--- src/rtl/king_move_scheduler.sv ---
`timescale 1ns/1ps
`default_nettype none
// ============================================================================
// Module   : king_move_scheduler
// Purpose  : Generates the pseudo-legal king moves for the side to move.
//            The block scans the board for the king, launches one king-move
//            generator on the king's square, and collects the 8 candidate
//            targets. It filters the candidates against board occupancy and
//            drains the surviving moves over a valid/ready handshake.
// Ports    : clk, rst_n                - clock, async active-low reset
//            start_i, side_i            - run request and colour to move
//            bd_addr_o, bd_piece_i      - combinational board read port
//            gen_start_o, gen_pos_o     - generator launch and square
//            gen_active_i .. gen_valid_i- generator candidate stream
//            mv_valid_o, mv_ready_i,
//            mv_from_o, mv_to_o,
//            mv_capture_o               - move output handshake
//            busy_o, done_o, no_king_o,
//            move_count_o               - run status
// Revision : 1.0 - initial release
// ============================================================================
module king_move_scheduler #(
   parameter int         PIECE_W     = 4,
   parameter logic [2:0] KING_TYPE   = 3'd6,
   parameter int         GEN_TIMEOUT = 4
) (
   input  logic               clk,
   input  logic               rst_n,
   input  logic               start_i,
   input  logic               side_i,
   output logic [5:0]         bd_addr_o,
   input  logic [PIECE_W-1:0] bd_piece_i,
   output logic               gen_start_o,
   output logic [5:0]         gen_pos_o,
   input  logic               gen_active_i,
   input  logic [2:0]         gen_number_i,
   input  logic [2:0]         gen_row_i,
   input  logic [2:0]         gen_col_i,
   input  logic               gen_valid_i,
   output logic               mv_valid_o,
   input  logic               mv_ready_i,
   output logic [5:0]         mv_from_o,
   output logic [5:0]         mv_to_o,
   output logic               mv_capture_o,
   output logic               busy_o,
   output logic               done_o,
   output logic               no_king_o,
   output logic [3:0]         move_count_o
);

   localparam int                  c_WAIT_W     = $clog2(GEN_TIMEOUT + 1) + 1;
   localparam logic [c_WAIT_W-1:0] c_WAIT_LIMIT = c_WAIT_W'(GEN_TIMEOUT);

   localparam logic [2:0] c_IDLE    = 3'd0;
   localparam logic [2:0] c_SCAN    = 3'd1;
   localparam logic [2:0] c_LAUNCH  = 3'd2;
   localparam logic [2:0] c_COLLECT = 3'd3;
   localparam logic [2:0] c_DRAIN   = 3'd4;
   localparam logic [2:0] c_DONE    = 3'd5;

   logic [2:0]          state_q, state_d;
   logic                side_q;
   logic [5:0]          scan_idx_q;
   logic [5:0]          king_sq_q;
   logic [c_WAIT_W-1:0] wait_q;
   logic                seen_q;
   logic [2:0]          drain_idx_q;
   logic                no_king_q;
   logic [3:0]          move_count_q;
   logic                done_q;

   logic [5:0]          tgt_q [8];
   logic [7:0]          keep_q;
   logic [7:0]          cap_q;

   // Board square decode (colour in the MSB, type in the low three bits)
   logic       w_piece_col;
   logic [2:0] w_piece_type;
   logic       w_piece_empty;
   logic       w_piece_enemy;
   assign w_piece_col   = bd_piece_i[PIECE_W-1];
   assign w_piece_type  = bd_piece_i[2:0];
   assign w_piece_empty = (w_piece_type == 3'd0);
   assign w_piece_enemy = (w_piece_col != side_q);

   logic w_start_ok, w_king_hit, w_scan_end, w_slot_we, w_last_slot;
   logic w_timeout, w_cur_keep, w_drain_step, w_drain_end, w_mv_fire;
   logic w_keep, w_cap;

   assign w_start_ok  = start_i && ((state_q == c_IDLE) || (state_q == c_DONE));
   assign w_king_hit  = (state_q == c_SCAN) && !w_piece_enemy &&
                        (w_piece_type == KING_TYPE);
   assign w_scan_end  = (scan_idx_q == 6'd63);
   assign w_slot_we   = (state_q == c_COLLECT) && gen_active_i;
   assign w_last_slot = w_slot_we && (gen_number_i == 3'd7);
   // Once the generator has shown any activity the burst is trusted to finish.
   assign w_timeout   = (state_q == c_COLLECT) && !seen_q && !gen_active_i &&
                        (wait_q >= c_WAIT_LIMIT);
   assign w_cur_keep  = keep_q[drain_idx_q];
   // Dropped slots advance immediately; kept slots wait for the consumer.
   assign w_drain_step = (state_q == c_DRAIN) && (!w_cur_keep || mv_ready_i);
   assign w_drain_end  = w_drain_step && (drain_idx_q == 3'd7);
   assign w_mv_fire    = mv_valid_o && mv_ready_i;

   assign w_keep = gen_valid_i && (w_piece_empty || w_piece_enemy);
   assign w_cap  = gen_valid_i && !w_piece_empty && w_piece_enemy;

   // ------------------------------------------------------------------
   // FSM: state register
   // ------------------------------------------------------------------
   always_ff @(posedge clk or negedge rst_n) begin
      if (!rst_n) begin
         state_q <= c_IDLE;
      end else begin
         state_q <= state_d;
      end
   end

   // ------------------------------------------------------------------
   // FSM: next state
   // ------------------------------------------------------------------
   always_comb begin
      state_d = state_q;
      case (state_q)
         c_IDLE:    if (w_start_ok) state_d = c_SCAN;
         c_SCAN: begin
            if (w_king_hit)      state_d = c_LAUNCH;
            else if (w_scan_end) state_d = c_DONE;
         end
         c_LAUNCH:  state_d = c_COLLECT;
         c_COLLECT: begin
            if (w_timeout)        state_d = c_DONE;
            else if (w_last_slot) state_d = c_DRAIN;
         end
         c_DRAIN:   if (w_drain_end) state_d = c_DONE;
         c_DONE:    if (w_start_ok) state_d = c_SCAN;
         default:   state_d = c_IDLE;
      endcase
   end

   // ------------------------------------------------------------------
   // FSM: outputs
   // ------------------------------------------------------------------
   always_comb begin
      bd_addr_o    = 6'd0;
      gen_start_o  = 1'b0;
      gen_pos_o    = 6'd0;
      mv_valid_o   = 1'b0;
      mv_from_o    = 6'd0;
      mv_to_o      = 6'd0;
      mv_capture_o = 1'b0;
      busy_o       = 1'b1;
      case (state_q)
         c_IDLE:   busy_o = 1'b0;
         c_DONE:   busy_o = 1'b0;
         c_SCAN:   bd_addr_o = scan_idx_q;
         c_LAUNCH: begin
            gen_start_o = 1'b1;
            gen_pos_o   = king_sq_q;
         end
         c_COLLECT: begin
            gen_start_o = 1'b1;
            gen_pos_o   = king_sq_q;
            // Look up the candidate square so it can be filtered on arrival.
            bd_addr_o   = {gen_row_i, gen_col_i};
         end
         c_DRAIN: begin
            if (w_cur_keep) begin
               mv_valid_o   = 1'b1;
               mv_from_o    = king_sq_q;
               mv_to_o      = tgt_q[drain_idx_q];
               mv_capture_o = cap_q[drain_idx_q];
            end
         end
         default: busy_o = 1'b0;
      endcase
   end

   assign done_o       = done_q;
   assign no_king_o    = no_king_q;
   assign move_count_o = move_count_q;

   // ------------------------------------------------------------------
   // Control datapath
   // ------------------------------------------------------------------
   always_ff @(posedge clk or negedge rst_n) begin
      if (!rst_n) begin
         side_q       <= 1'b0;
         scan_idx_q   <= 6'd0;
         king_sq_q    <= 6'd0;
         wait_q       <= '0;
         seen_q       <= 1'b0;
         drain_idx_q  <= 3'd0;
         no_king_q    <= 1'b0;
         move_count_q <= 4'd0;
         done_q       <= 1'b0;
      end else begin
         // done marks the first cycle spent in DONE, whatever the cause.
         done_q <= (state_d == c_DONE) && (state_q != c_DONE);

         if (w_start_ok) begin
            side_q       <= side_i;
            scan_idx_q   <= 6'd0;
            no_king_q    <= 1'b0;
            move_count_q <= 4'd0;
         end

         if (state_q == c_SCAN) begin
            if (w_king_hit) begin
               king_sq_q <= scan_idx_q;
            end else if (w_scan_end) begin
               no_king_q <= 1'b1;
            end else begin
               scan_idx_q <= scan_idx_q + 6'd1;
            end
         end

         if (state_q == c_LAUNCH) begin
            wait_q <= c_WAIT_W'(1);
            seen_q <= 1'b0;
         end

         if (state_q == c_COLLECT) begin
            if (gen_active_i) begin
               seen_q <= 1'b1;
            end else if (!seen_q && !w_timeout) begin
               wait_q <= wait_q + c_WAIT_W'(1);
            end
         end

         if (w_timeout) begin
            no_king_q <= 1'b1;
         end

         if (w_last_slot) begin
            drain_idx_q <= 3'd0;
         end else if (w_drain_step) begin
            drain_idx_q <= drain_idx_q + 3'd1;
         end

         if (w_mv_fire) begin
            move_count_q <= move_count_q + 4'd1;
         end
      end
   end

   // ------------------------------------------------------------------
   // Candidate buffer, indexed by the generator's candidate number
   // ------------------------------------------------------------------
   always_ff @(posedge clk or negedge rst_n) begin
      if (!rst_n) begin
         keep_q <= 8'd0;
         cap_q  <= 8'd0;
         for (int i = 0; i < 8; i++) begin
            tgt_q[i] <= 6'd0;
         end
      end else if (w_start_ok) begin
         keep_q <= 8'd0;
         cap_q  <= 8'd0;
      end else if (w_slot_we) begin
         tgt_q[gen_number_i]  <= {gen_row_i, gen_col_i};
         keep_q[gen_number_i] <= w_keep;
         cap_q[gen_number_i]  <= w_cap;
      end
   end

endmodule
`default_nettype wire

--- config.mk ---
export PLATFORM = asap7
export DESIGN_NAME = king_move_scheduler
export DESIGN_NICKNAME = d
export VERILOG_FILES = /design/src/rtl/king_move_scheduler.sv
export SDC_FILE = /design/constraint.sdc
export NUM_CORES = 1
export LEC_CHECK = 0
export BUFFER_PORTS_ARGS = -buffer_cell BUFx2_ASAP7_75t_R
export CAP_MARGIN = 20
export CORE_ASPECT_RATIO = 0.7
export CORE_UTILIZATION = 53
export CORNER = TC
export CTS_BUF_LIST = BUFx8_ASAP7_75t_R BUFx16f_ASAP7_75t_R
export DETAILED_ROUTE_END_ITERATION = 8
export PLACE_DENSITY = 0.77
export SETUP_SLACK_MARGIN = 50.0
export SLEW_MARGIN = 0
export SYNTH_ARGS = -nofsm -noshare
export SYNTH_HDL_FRONTEND = slang
export SYNTH_SLANG_ARGS = --single-unit
--- constraint.sdc ---
# times in ps, capacitances in fF
create_clock -name clk -period 330 [get_ports clk]
set_input_delay 66 -clock clk [delete_from_list [all_inputs] [get_ports clk]]
set_output_delay 66 -clock clk [all_outputs]
set_load 10 [all_outputs]
--- asap7_excerpts/config.mk ---
# Excerpt of asap7/config.mk
# A value set with ?= is a default, which the design's own settings replace.
export DONT_USE_CELLS          = *x1p*_ASAP7* *xp*_ASAP7*
export DONT_USE_CELLS          += SDF* ICG*
export IO_PLACER_H             ?= M4
export IO_PLACER_V             ?= M5
export MIN_ROUTING_LAYER       ?= M2
export MIN_CLK_ROUTING_LAYER   ?= M4
export MAX_ROUTING_LAYER       ?= M7
--- asap7_excerpts/tech.lef ---
# Excerpt of asap7/lef/asap7_tech_1x_201209.lef
LAYER M2
  TYPE ROUTING ;
  DIRECTION HORIZONTAL ;
  WIDTH 0.018 ;
  PITCH 0.045 0.036 ;
END M2
LAYER M3
  TYPE ROUTING ;
  DIRECTION VERTICAL ;
  PITCH 0.036 ;
  WIDTH 0.018 ;
END M3
LAYER M4
  TYPE ROUTING ;
  DIRECTION HORIZONTAL ;
  PITCH 0.048 ;
  WIDTH 0.024 ;
END M4
LAYER M5
  TYPE ROUTING ;
  DIRECTION VERTICAL ;
  PITCH 0.048 ;
  WIDTH 0.024 ;
END M5
LAYER M6
  TYPE ROUTING ;
  DIRECTION HORIZONTAL ;
  PITCH 0.064 ;
  WIDTH 0.032 ;
END M6
LAYER M7
  TYPE ROUTING ;
  DIRECTION VERTICAL ;
  PITCH 0.064 ;
  WIDTH 0.032 ;
  TYPE ROUTING ;
  DIRECTION VERTICAL ;
END M7
# Excerpt of asap7/lef/asap7sc7p5t_28_R_1x_220121a.lef
SITE asap7sc7p5t
  CLASS CORE ;
  SIZE 0.054 BY 0.270 ;
END asap7sc7p5t
--- asap7_excerpts/setRC.tcl ---
# Excerpt of asap7/setRC.tcl
# Resistance in kohm and capacitance in fF, per um of wire. Final timing uses extracted values instead.
set_layer_rc -layer M2 -resistance 4.62311E-02 -capacitance 1.84542E-01
set_layer_rc -layer M3 -resistance 3.63251E-02 -capacitance 1.53955E-01
set_layer_rc -layer M4 -resistance 2.03083E-02 -capacitance 1.89434E-01
set_layer_rc -layer M5 -resistance 1.93005E-02 -capacitance 1.71593E-01
set_layer_rc -layer M6 -resistance 1.18619E-02 -capacitance 1.76146E-01
set_layer_rc -layer M7 -resistance 1.25311E-02 -capacitance 1.47030E-01
set_wire_rc -signal -resistance 3.23151E-02 -capacitance 1.73323E-01
set_wire_rc -clock -resistance 5.13971E-02 -capacitance 1.44549E-01
--- asap7_excerpts/cells.lib ---
/* Parts of the Liberty data used for synthesis and timing (excerpt, values as in the source).
   Cells: for some kinds of gate, the type with the most instances after synthesis (run 1). It also
   covers part of the worst setup path after layout (run 1). Delay tables are given for some arcs of
   that path, cut to the rows and columns near its slews and loads. Where several tables fit an
   arc's edges, the slowest sets its delay; tables that set no delay on this path are left out. All
   files have the units and conditions of the first. Other cells, attributes and tables are omitted.
   */
/* asap7/lib/NLDM/asap7sc7p5t_AO_RVT_TT_nldm_211120.lib.gz */
library (asap7sc7p5t_AO_RVT_TT_nldm_211120) {
  delay_model : table_lookup;
  capacitive_load_unit (1,ff);
  leakage_power_unit : "1pW";
  time_unit : "1ps";
  voltage_unit : "1V";
  nom_temperature : 25;
  nom_voltage : 0.7;
  operating_conditions (PVT_0P7V_25C) {
    process : 1;
    temperature : 25;
    voltage : 0.7;
  }
  lu_table_template (delay_template_7x7_x1) {
    variable_1 : input_net_transition;
    variable_2 : total_output_net_capacitance;
  }
  cell (AO21x1_ASAP7_75t_R) {
    area : 0.08748;
    leakage_power () {
      value : 121.333;
    }
    pin (Y) {
      direction : output;
      function : "(A1 * A2) + (B)";
    }
    pin (A1) {
      direction : input;
      capacitance : 0.556025;
    }
    pin (A2) {
      direction : input;
      capacitance : 0.57002;
    }
    pin (B) {
      direction : input;
      capacitance : 0.570737;
    }
  }
  cell (AO32x1_ASAP7_75t_R) {
    area : 0.11664;
    pin (Y) {
      direction : output;
      function : "(A1 * A2 * A3) + (B1 * B2)";
      timing () {
        related_pin : "B1";
        timing_sense : positive_unate;
        timing_type : combinational;
        when : "(A1 * A2 * !A3 * B2)";
        cell_fall (delay_template_7x7_x1) {
          index_1 ("5, 10");
          index_2 ("0.72, 1.44, 2.88, 5.76");
          values ( \
            "28.1341, 31.5512, 37.2721, 47.3542", \
            "29.5465, 33.0748, 38.6973, 48.7076" \
          );
        }
      }
    }
    pin (A1) {
      direction : input;
      capacitance : 0.502399;
    }
    pin (A2) {
      direction : input;
      capacitance : 0.416872;
    }
    pin (A3) {
      direction : input;
      capacitance : 0.465327;
    }
    pin (B1) {
      direction : input;
      capacitance : 0.443051;
    }
    pin (B2) {
      direction : input;
      capacitance : 0.401133;
    }
  }
}
/* asap7/lib/NLDM/asap7sc7p5t_INVBUF_RVT_TT_nldm_220122.lib.gz */
library (asap7sc7p5t_INVBUF_RVT_TT_nldm_211120) {
  lu_table_template (delay_template_7x7_x1) {
    variable_1 : input_net_transition;
    variable_2 : total_output_net_capacitance;
  }
  cell (BUFx3_ASAP7_75t_R) {
    area : 0.08748;
    pin (Y) {
      direction : output;
      function : "A";
      timing () {
        related_pin : "A";
        timing_sense : positive_unate;
        timing_type : combinational;
        cell_rise (delay_template_7x7_x1) {
          index_1 ("10, 20, 40, 80");
          index_2 ("5.76, 11.52");
          values ( \
            "23.7218, 31.6066", \
            "26.961, 34.7612", \
            "32.3295, 40.228", \
            "39.5581, 47.4627" \
          );
        }
      }
    }
    pin (A) {
      direction : input;
      capacitance : 0.62959;
    }
  }
  cell (INVx1_ASAP7_75t_R) {
    area : 0.04374;
    leakage_power () {
      value : 51.1588;
    }
    pin (Y) {
      direction : output;
      function : "!A";
    }
    pin (A) {
      direction : input;
      capacitance : 0.619928;
    }
  }
}
/* asap7/lib/NLDM/asap7sc7p5t_OA_RVT_TT_nldm_211120.lib.gz */
library (asap7sc7p5t_OA_RVT_TT_nldm_211120) {
  lu_table_template (delay_template_7x7_x1) {
    variable_1 : input_net_transition;
    variable_2 : total_output_net_capacitance;
  }
  cell (OAI21x1_ASAP7_75t_R) {
    area : 0.11664;
    pin (Y) {
      direction : output;
      function : "(!A1 * !A2) + (!B)";
      timing () {
        related_pin : "A1";
        timing_sense : negative_unate;
        timing_type : combinational;
        cell_rise (delay_template_7x7_x1) {
          index_1 ("20, 40");
          index_2 ("1.44, 2.88, 5.76, 11.52");
          values ( \
            "18.023, 23.7343, 34.8714, 57.1136", \
            "23.4895, 30.292, 41.7025, 63.7443" \
          );
        }
      }
    }
    pin (A1) {
      direction : input;
      capacitance : 1.1124;
    }
    pin (A2) {
      direction : input;
      capacitance : 0.952497;
    }
    pin (B) {
      direction : input;
      capacitance : 1.25069;
    }
  }
}
/* asap7/lib/NLDM/asap7sc7p5t_SEQ_RVT_TT_nldm_220123.lib */
library (asap7sc7p5t_SEQ_RVT_TT_nldm_220123) {
  lu_table_template (delay_template_7x7) {
    variable_1 : input_net_transition;
    variable_2 : total_output_net_capacitance;
  }
  cell (DFFASRHQNx1_ASAP7_75t_R) {
    area : 0.37908;
    leakage_power () {
      value : 288.555;
    }
    pin (QN) {
      direction : output;
      function : "IQN";
      timing () {
        related_pin : "CLK";
        timing_sense : non_unate;
        timing_type : rising_edge;
        cell_fall (delay_template_7x7) {
          index_1 ("10, 20");
          index_2 ("0.72, 1.44");
          values ( \
            "54.0278, 59.8579", \
            "57.3852, 63.2169" \
          );
        }
      }
    }
    pin (CLK) {
      direction : input;
      capacitance : 0.462899;
    }
    pin (D) {
      direction : input;
      capacitance : 0.561679;
    }
    pin (RESETN) {
      direction : input;
      capacitance : 0.73979;
    }
    pin (SETN) {
      direction : input;
      capacitance : 1.07945;
    }
    ff (IQN,IQNN) {
      clear : "!SETN";
      clocked_on : "CLK";
      next_state : "!D";
      preset : "!RESETN";
    }
  }
}
/* asap7/lib/NLDM/asap7sc7p5t_SIMPLE_RVT_TT_nldm_211120.lib.gz */
library (asap7sc7p5t_SIMPLE_RVT_TT_nldm_211120) {
  cell (NAND2x1_ASAP7_75t_R) {
    area : 0.08748;
    leakage_power () {
      value : 91.2355;
    }
    pin (Y) {
      direction : output;
      function : "(!A) + (!B)";
    }
    pin (A) {
      direction : input;
      capacitance : 0.990183;
    }
    pin (B) {
      direction : input;
      capacitance : 0.990331;
    }
  }
  cell (NOR2x1_ASAP7_75t_R) {
    area : 0.08748;
    leakage_power () {
      value : 82.0628;
    }
    pin (Y) {
      direction : output;
      function : "(!A * !B)";
    }
    pin (A) {
      direction : input;
      capacitance : 1.00136;
    }
    pin (B) {
      direction : input;
      capacitance : 1.01718;
    }
  }
}
# The excerpt's cells in the synthesized netlist (run 1)

Instances and area:

| library cell                  | count | area of all instances (sq um) |
|---|---|---|
| DFFASRHQNx1                   | 94    | 35.634 |
| AO21x1                        | 67    | 5.861 |
| NAND2x1                       | 59    | 5.161 |
| INVx1                         | 57    | 2.493 |
| NOR2x1                        | 54    | 4.724 |
| BUFx3                         | 9     | 0.787 |
| AO32x1                        | 8     | 0.933 |
| OAI21x1                       | 4     | 0.467 |
| types not in the excerpt (24) | 200   | 20.310 |
| all cells                     | 552   | 76.370 |

# Slew, load and delay along the final worst setup path (run 1)

Extracted parasitics: loads include the wires, and delays are computed at the effective capacitance, not at the whole load.

Path type: reg-to-output
Clock arrival at the launching flip-flop: 55.0 ps

Arcs:

| library cell | timing arc | edges        | wire delay to the input (ps) | input transition (ps) | load capacitance (fF) | cell delay (ps) | arrival at the output (ps) |
|---|---|---|---|---|---|---|---|
| DFFASRHQNx1  | CLK to QN  | rise to fall | 0.0                          | 19.7                  | 1.28                  | 61.8            | 116.8 |
| BUFx6f       | A to Y     | fall to fall | 0.1                          | 26.1                  | 10.65                 | 27.8            | 144.7 |
| OA21x2       | A1 to Y    | fall to fall | 1.7                          | 19.4                  | 0.74                  | 25.8            | 172.2 |
| AO32x1       | B1 to Y    | fall to fall | 0.1                          | 8.8                   | 1.99                  | 34.8            | 207.1 |
| OAI21x1      | A1 to Y    | fall to rise | 0.2                          | 20.7                  | 3.30                  | 25.4            | 232.7 |
| BUFx3        | A to Y     | rise to rise | 0.2                          | 37.1                  | 7.99                  | 33.4            | 266.2 |
| NOR2x1       | B to Y     | rise to fall | 1.6                          | 30.4                  | 1.23                  | 16.1            | 284.0 |
| BUFx3        | A to Y     | fall to fall | 0.2                          | 23.2                  | 10.30                 | 33.2            | 317.4 |

Arrival time: 319.0 ps
Required time: 264.0 ps
Slack: -55.0 ps

==> results.toml, run 1 <==
[synthesis]
netlist_top_cells_area = "DFFASRHQNx1 (47%), AO21x1 (7.7%), OA211x2 (7.0%), NAND2x1 (6.8%), NOR2x1 (6.2%)"
synth_warnings = 1
mappedNetlistArea_um2 = 76.4
synth_cell_types = 32
synth_ff_type = "DFFASRHQNx1"
postSynthCellCount = 552
yosysTopAreaCellShare_pct = 46.7
synthTopCellsByCount = "DFFASRHQNx1 (94), AO21x1 (67), NAND2x1 (59)"
yosysTopAreaCell = "DFFASRHQNx1"
synth_most_common_cell = "DFFASRHQNx1"
seq_area_frac_synth_pct = 46.7
ys_ff_latch = 94
post_synth.cell_area_avg_um2 = 0.138
ys_async_sr_fraction_pct = 100

[clock_network]
cts_tree = "done"
clk_pin_slew_worst_paths_ps = 20
clock-sinks = 94
cts.path.max_buffers = 2
hold_buffers = 0
htreeDepth = 3
cts_buffers = 9
clk_latency_ps = 56
cts_root_buffer = "BUFx8"

[grt]
gr-total-overflow = 0
grtUsageTotal_pct = 11.2
grt_pass1_vias = 5354
grt_pass1_wl_um = 2830
grt_max_degree = 42

[critical_path]
end_kind = "primary output"
critPathArrivalTime_ps = 319
crit_required_ps = 264
cp-start-kind = "flop"
critPathMaxFanout = 10
critPathKind = "reg2out"

[floorplanning]
dieArea_um2 = 197
die_w_um = 16.3
die_h_um = 12.0
fp.coreArea_um2 = 139
start_util_pct = 54.9
ios = 54
rows = 36

[power_and_ir_drop]
p_leak_nw = 88.7
total_power_mw = 1.80
internal_power_mw = 1.08
swShare_pct = 40.1
power.net_switching_mw = 0.721
ir_drop_mv = 5.36
clock_power_share_pct = 13.4
seqPwrFrac_pct = 32.0
p_per_area_nw_per_um2 = 17900
comb_power_share_pct = 54.6

[timing]
hold_slack_ps = 22.4
period_share_pct = 117
fin_ws_ps = -55.0
relSlewSlack_pct = 58.1
tns_ps = -749
final-hold-violation-count = 0
skew_ps = 3.57
timing.fmax_mhz = 2600
setup_viol = 21
drv_slew = 0
fin_crit_ps = 385
rsz0062_at_grt = "yes"
worst_pin_slew_ps = 134

[layout]
post-route-util_pct = 72.0
nFillCells = 626
nNetsFinal = 766
area_delta_synth_final_pct = 31.1
n_antenna_cell = 0
drive_gt1_share_pct = 41.7

[placed_design]
dpl.hpwl_um = 1270
place_ws_ps = -6.56
gp_congestion = 0.577
port_buffers = 53

[run]
max_cap_violations = 0

[route]
drtIter0Drc = 176
dr.pass1.iters = 4
vias_per_cell = 7.46
routed-via-count = 6136
wl_per_cell_um = 2.27
drc_errors = 0
routed_wl_um = 1870
ant_nets = 0

[min_path]
hold_path.class = "in2async"

[outcome]
status = "complete, but fails checks"
failed_checks = "setup timing"
final cells by class:
class	count	area, um2	area share [%]
Timing Repair inverter	1	0.102	0.102
Clock inverter	6	0.554	0.553
Multi-Input combinational cell	365	39.3	39.3
Sequential cell	94	35.6	35.6
Inverter	63	3.05	3.04
Clock buffer	10	1.75	1.75
Tap cell	72	2.10	2.10
Tie cell	94	4.11	4.11
Timing Repair Buffer	118	13.5	13.5
sequential cells by signal, indices dropped and copies added, names as in the netlist:
signal        flops
move_count_o      4
tgt_q            48
side_q            1
keep_q            8
state_q           3
done_o            1
wait_q            4
scan_idx_q        6
drain_idx_q       3
seen_q            1
no_king_o         1
cap_q             8
king_sq_q         6
repair_timing:
action                     CTS  global route
cloned                       3             1
setup buffers               17             9
hold endpoints to repair     0             0
pin swaps                   25            28
setup endpoints to repair   99           109
gates resized for setup    154            29
layer usage:
metal	routed length, um	GRT usage (%)	vias to the layer above	share of wire (%)
M1	-	-	2150	-
M2	640	28.3	3346	34
M3	886	21.4	581	47
M7	0	0	-	0
M6	1	0	0	0.054
M4	284	3.18	57	15
M5	53	2.43	2	2.8
path summary, 6_finish.rpt:
kind | slack [ps] | to | from | depth (start not counted)
max in group asynchronous | 207 | tgt_q[18]$_DFFE_PN0P_ | rst_n | 2
setup reg to reg | 6 | tgt_q[20]$_DFFE_PN0P_ | state_q[2]$_DFF_PN0_ | 10
hold / removal | 22 | king_sq_q[2]$_DFFE_PN0P_ | rst_n | 1
min in group clk | 30 | side_q$_DFFE_PN0P_ | side_i | 2
setup / recovery | -55 | mv_from_o[4] | drain_idx_q[0]$_DFFE_PN0P_ | 7
hold reg to reg | 58 | wait_q[2]$_DFF_PN0_ | wait_q[2]$_DFF_PN0_ | 1
power groups by stage:
stage	Sequential, mW	Clock, mW	Combinational [mW]
after floorplan	0.554	0	0.675
after global placement	0.566	0	0.805
after detailed placement	0.567	0	0.815
after CTS	0.567	0.240	0.926
after global routing	0.582	0.251	1.01
final	0.576	0.240	0.981
through the flow:
stage / area [um2] / cells
after floorplan: 80.7 / 645
after global placement: 87.6 / 777
after detailed placement: 87.6 / 777
after CTS: 97.6 / 813
after global routing: 100 / 823
final: 100 / 823
worst max-delay path, stage by stage (launching register included):
cell and delay, ps:
DFFASRHQNx1 62, BUFx6f 28, OA21x2 26, AO32x1 35, OAI21x1 25, BUFx3 33
NOR2x1 16, BUFx3 33
cells in the final DEF (no fill, tap or decap), drive strengths merged:
cell and n:
OR3 25, INV 70, AO31 1, OAI22 2, OR2 6, OA211 46, AND5 3, DFFASRHQN 94
NOR2 54, NOR3 1, AO33 1, AND2 35, AO32 8, AO221 3, NAND3 1, OAI21 4
NAND2 59, AND4 1, AO21 67, TIEHI 94, XNOR2 4, AND3 18, BUF 128, OA21 23
OR4 3
cell families after synthesis:
family          share of synthesized area (%)
compound gates                           21.1
xor+xnor                                0.840
buf+inv                                  7.39
flops                                    46.7
other cells                            0.0573
simple gates                             24.0
No activity file was read; power rests on OpenSTA's default activity.
==> run 2: changes to the inputs <==
--- a/config.mk
+++ b/config.mk
@@ -13,6 +13,7 @@
 export CTS_BUF_LIST = BUFx8_ASAP7_75t_R BUFx16f_ASAP7_75t_R
 export DETAILED_ROUTE_END_ITERATION = 8
 export PLACE_DENSITY = 0.77
+export REMOVE_ABC_BUFFERS = 1
 export SETUP_SLACK_MARGIN = 50.0
 export SLEW_MARGIN = 0
 export SYNTH_ARGS = -nofsm -noshare
==> results.toml, run 2 (synthesized netlist as in run 1, its figures left out) <==
[layout]
nFillCells = 672
area_delta_synth_final_pct = 32.0
regMostFlops = "tgt_q"
drive_gt1_share_pct = 41.0
n_antenna_cell = 0
layout_common_cells = "DFFASRHQNx1 (94), TIEHIx1 (94), AO21x1 (67)"
finish.instance_area_um2 = 101
fin_cells = 818
reg_top3 = "tgt_q: 48 flops, cap_q: 8 flops, keep_q: 8 flops"
nNetsFinal = 762
regArea_um2 = 35.6
largest_reg_flops = 48
multi_input_area_um2 = 39.4

[min_path]
hold_path.class = "in2async"

[clock_network]
htreeDepth = 3
cts_tree = "done"
clock-sinks = 94
hold_buffers = 0
cts_buffers = 9
cts.path.max_buffers = 2
cts_root_buffer = "BUFx8"
clk_latency_ps = 56
clk_pin_slew_worst_paths_ps = 19

[timing]
period_share_pct = 118
drv_slew = 0
timing.fmax_mhz = 2560
fin_crit_ps = 391
final-hold-violation-count = 0
worst_pin_slew_ps = 119
rsz0062_at_grt = "yes"
skew_ps = 3.77
setup_viol = 14
relSlewSlack_pct = 62.7
fin_ws_ps = -61.0

[grt]
gr-total-overflow = 0
grt_pass1_vias = 5346
grt_pass1_wl_um = 2820
grt_max_degree = 42
grtUsageTotal_pct = 11.2

[route]
drtIter0Drc = 243
drc_errors = 0
routed-via-count = 6047
routed_wl_um = 1840
vias_per_cell = 7.39
dr.pass1.iters = 4
wl_per_cell_um = 2.24
ant_nets = 0

[critical_path]
critPathMaxFanout = 8
crit_chain = "BUFx6f, OA21x2, AO32x1, OAI21x1, INVx4, OA211x2, BUFx6f"
reg2reg_depth = 8
worstReg2RegEnd = "tgt_q[36]$_DFFE_PN0P_"
crit_required_ps = 264
cp-start-kind = "flop"
cp_slowest_cell = "DFFASRHQNx1"
cp_num_cells = 7
reg2reg_from = "state_q[1]$_DFF_PN0_"
crit_path_frequent_cell = "BUFx6f"
cp-endpoint = "mv_to_o[0]"
critPathKind = "reg2out"
crit_buf_inv = 3
critPathArrivalTime_ps = 325
ff2ff_setup_slack_ps = 15
critPathTopFamily = "compound AO/OA/AOI/OAI gates"
critPathMaxStageDelay_ps = 70
setup.worst_path.start = "drain_idx_q[0]$_DFFE_PN0P_"
end_kind = "primary output"

[floorplanning]
die_h_um = 12.0
ios = 54
fp.coreArea_um2 = 139
start_util_pct = 54.9
dieArea_um2 = 197
rows = 36
die_w_um = 16.3

[power_and_ir_drop]
p_per_area_nw_per_um2 = 17800
ir_drop_mv = 5.21
p_leak_nw = 91.2

[placed_design]
place_inst = 773
place_ws_ps = -5.37
gp_congestion = 0.587
dpl.hpwl_um = 1230
post_dp_cell_area_um2 = 87.1
port_buffers = 53

[run]
max_cap_violations = 0

[outcome]
status = "complete, but fails checks"
failed_checks = "setup timing"
-- run 2: cell types whose count changed in the layout (fill, tap and decap cells not counted), sizes merged --
cell / previous run / this run
BUF: 128 / 125
INV: 70 / 68
-- run 2: through the flow --
step / setup TNS [ps] / power [mW] / util (%) / hold WS, ps
CTS: -776 / 1.72 / 69.7 / 22.5
global placement: -9.94 / 1.36 / 62.6 / 57.8
global route: -847 / 1.84 / 72.5 / 22.1
floorplan: -4255 / 1.19 / - / 44.8
finish: -762 / 1.79 / 72.5 / 20.7
detailed placement: -25.8 / 1.37 / 62.6 / 59.1
-- run 2: worst reg2reg max path, delay by kind of cell, from the launching register on --
family / cells / stage delay, ps
AOI/OAI and AO/OA: 1 / 23
buffers and inverters: 3 / 78
DFF: 1 / 65
and+or+nand+nor: 4 / 133
-- run 2: how the worst min path moves through the flow --
stage	from	endpoint	cells after the start
after CTS	rst_n	wait_q[0]$_DFF_PN0_	1
after floorplan	rst_n	cap_q[0]$_DFFE_PN0P_	0
after detailed placement	wait_q[2]$_DFF_PN0_	wait_q[2]$_DFF_PN0_	1
after global routing	rst_n	wait_q[0]$_DFF_PN0_	1
after global placement	wait_q[2]$_DFF_PN0_	wait_q[2]$_DFF_PN0_	1
final	rst_n	wait_q[0]$_DFF_PN0_	1
-- run 2: repair_timing --
item                                    CTS  global route
cloned                                    3             0
setup buffers                            20             7
pin swaps                                35            38
endpoints found under the setup margin   93           117
gates resized for setup                 142            65
-- run 2: where the power goes --
part,total [mW],internal [mW],switching (mW)
clock network,0.233,0.110,0.123
logic,0.975,0.501,0.474
registers,0.585,0.465,0.120
total,1.79,1.08,0.717
-- run 2: cell type report --
class,count,area share (%)
clock buffers,10,1.74
clock inverters,5,0.420
inverters,63,2.99
multi-input cells,365,39.1
flip-flops and latches,94,35.4
well taps,72,2.08
tie cells,94,4.08
repair buffers,115,14.2
-- run 2: metal layers --
layer	up-vias	routed length, um	GRT usage [%]
M1	2141	-	-
M2	3291	619	28.8
M3	550	878	21.1
M4	63	296	3.26
M5	2	39	2.22
M6	0	0	0
M7	-	0	0
==> run 3: changes to the inputs <==
--- a/config.mk
+++ b/config.mk
@@ -12,7 +12,7 @@
 export CORNER = TC
 export CTS_BUF_LIST = BUFx8_ASAP7_75t_R BUFx16f_ASAP7_75t_R
 export DETAILED_ROUTE_END_ITERATION = 8
-export PLACE_DENSITY = 0.77
+export PLACE_DENSITY = 0.74
 export REMOVE_ABC_BUFFERS = 1
 export SETUP_SLACK_MARGIN = 50.0
 export SLEW_MARGIN = 0
==> constraint.sdc (replaced) <==
# times in ps, capacitances in fF
create_clock -name clk -period 498 [get_ports clk]
set_input_delay 99.6 -clock clk [delete_from_list [all_inputs] [get_ports clk]]
set_output_delay 99.6 -clock clk [all_outputs]
set_load 10 [all_outputs]
==> results.toml, run 3 (synthesized netlist as in run 1, its figures left out) <==
[outcome]
status = "completed"

[critical_path]
end_kind = "primary output"
critPathArrivalTime_ps = 342
reg2reg_from = "state_q[0]$_DFF_PN0_"
ff2ff_setup_slack_ps = 129
crit_required_ps = 398
critPathMaxFanout = 8
critPathKind = "reg2out"
reg2reg_depth = 5
worstReg2RegEnd = "drain_idx_q[2]$_DFFE_PN0P_"
cp-start-kind = "flop"

[timing]
setup_viol = 0
fin_crit_ps = 441
worst_pin_slew_ps = 235
timing.fmax_mhz = 2270
final-hold-violation-count = 0
fin_ws_ps = 56.7
drv_slew = 0
skew_ps = 3.82
period_share_pct = 88.6
rsz0062_at_grt = "yes"
relSlewSlack_pct = 26.4

[route]
drc_errors = 0
routed_wl_um = 1650
vias_per_cell = 7.43
ant_nets = 0
routed-via-count = 5752
dr.pass1.iters = 4
wl_per_cell_um = 2.13
drtIter0Drc = 163

[layout]
largest_reg_flops = 48
area_delta_synth_final_pct = 15.4
regMostFlops = "tgt_q"
layout_common_cells = "DFFASRHQNx1 (94), TIEHIx1 (94), AO21x1 (67)"
reg_top3 = "tgt_q: 48 flops, cap_q: 8 flops, keep_q: 8 flops"
n_antenna_cell = 0
nNetsFinal = 718
fin_cells = 774
drive_gt1_share_pct = 29.8

[floorplanning]
dieArea_um2 = 197
die_h_um = 12.0
fp.coreArea_um2 = 139
die_w_um = 16.3
start_util_pct = 54.9
ios = 54
rows = 36

[clock_network]
cts.path.max_buffers = 2
cts_buffers = 9
clk_latency_ps = 55
cts_root_buffer = "BUFx8"
htreeDepth = 3
clock-sinks = 94
clk_pin_slew_worst_paths_ps = 19
cts_tree = "done"

[power_and_ir_drop]
ir_drop_mv = 2.86
p_leak_nw = 65.6
p_per_area_nw_per_um2 = 11800

[min_path]
min_to = "wait_q[2]$_DFF_PN0_"
hold_depth = 1
worstHoldStart = "wait_q[2]$_DFF_PN0_"
hold_path.class = "reg2reg"

[grt]
grt_pass1_wl_um = 2590
gr-total-overflow = 0
grt_pass1_vias = 5065
grtUsageTotal_pct = 10.2
grt_max_degree = 67

[placed_design]
place_ws_ps = 84.0
gp_congestion = 0.573
dpl.hpwl_um = 1170
port_buffers = 53
place_inst = 748

[run]
max_cap_violations = 0
==> run 3: cell types whose count changed in the layout (fill, tap and decap cells not counted), moves of 5 or more <==
cell	change
AND2x2	+11
AND2x4	-11
AND3x1	+6
AND3x4	-6
BUFx12f	-5
BUFx2	+16
BUFx6f	-52
NAND2x1	+9
NAND2x2	-9
NOR2x1	+29
NOR2x2	-29
==> run 3: critical path, cell delays in order (launching register included) <==
cell and delay, ps:
DFFASRHQNx1 79, BUFx6f 32, OA21x2 25, AO32x1 38
OAI21x1 27, INVx4 16, OA211x2 41, BUFx6f 24
==> run 3: worst max-delay path by stage <==
stage,startpoint,endpoint,slack [ps],depth (start not counted)
floorplan,drain_idx_q[1]$_DFFE_PN0P_,mv_to_o[0],-99,6
global placement,drain_idx_q[0]$_DFFE_PN0P_,mv_to_o[1],90,7
CTS,state_q[1]$_DFF_PN0_,bd_addr_o[2],51,5
detailed placement,drain_idx_q[0]$_DFFE_PN0P_,mv_to_o[3],84,7
finish,drain_idx_q[0]$_DFFE_PN0P_,mv_to_o[5],57,7
global route,drain_idx_q[0]$_DFFE_PN0P_,mv_to_o[5],45,7
==> run 3: power breakdown <==
| part | switching (mW) | total, mW | internal [mW] |
|---|---|---|---|
| clock | 0.0757 | 0.147 | 0.0714 |
| sequential | 0.0684 | 0.377 | 0.308 |
| combinational | 0.277 | 0.515 | 0.239 |
==> run 3: what timing repair did <==
action / in CTS / in global routing
gates resized for setup: 14 / 20
pin swaps: 0 / 8
setup endpoints to repair: 13 / 19
hold buffers: 0 / 0
setup buffers: 6 / 4
gates cloned: 1 / 0
endpoints found under the hold margin: 0 / 0
==> run 3: layout make-up <==
type / instances / area (um2)
Tap cell: 72 / 2.10
Tie cell: 94 / 4.11
Sequential cell: 94 / 35.6
Timing Repair Buffer: 71 / 6.20
Inverter: 63 / 2.93
Clock buffer: 10 / 1.75
Clock inverter: 5 / 0.321
Multi-Input combinational cell: 365 / 35.1
Fill cell: 763 / 50.9
==> run 3: metrics by stage <==
stage	area [um2]	TNS [ps]	util (%)	hold WS, ps	total power [mW]
5_1_grt	88.2	0	63.4	61.5	1.07
6_report	88.2	0	63.4	58.9	1.04
4_1_cts	87.3	0	62.7	59.7	1.03
2_1_floorplan	77.7	-1047	-	56.0	0.790
3_5_place_dp	84.4	0	60.6	60.1	0.867
3_3_place_gp	84.4	0	60.6	58.1	0.861
==> run 3: per-layer routing <==
metal / vias up / share of wire (%) / track usage, % / wire [um]
M3: 434 / 47 / 19.2 / 773
M7: - / 0 / 0 / 0
M4: 56 / 14 / 2.39 / 226
M6: 0 / 0 / 0 / 0
M5: 0 / 2.7 / 2.22 / 45
M2: 3208 / 37 / 26.4 / 605
M1: 2054 / - / - / -
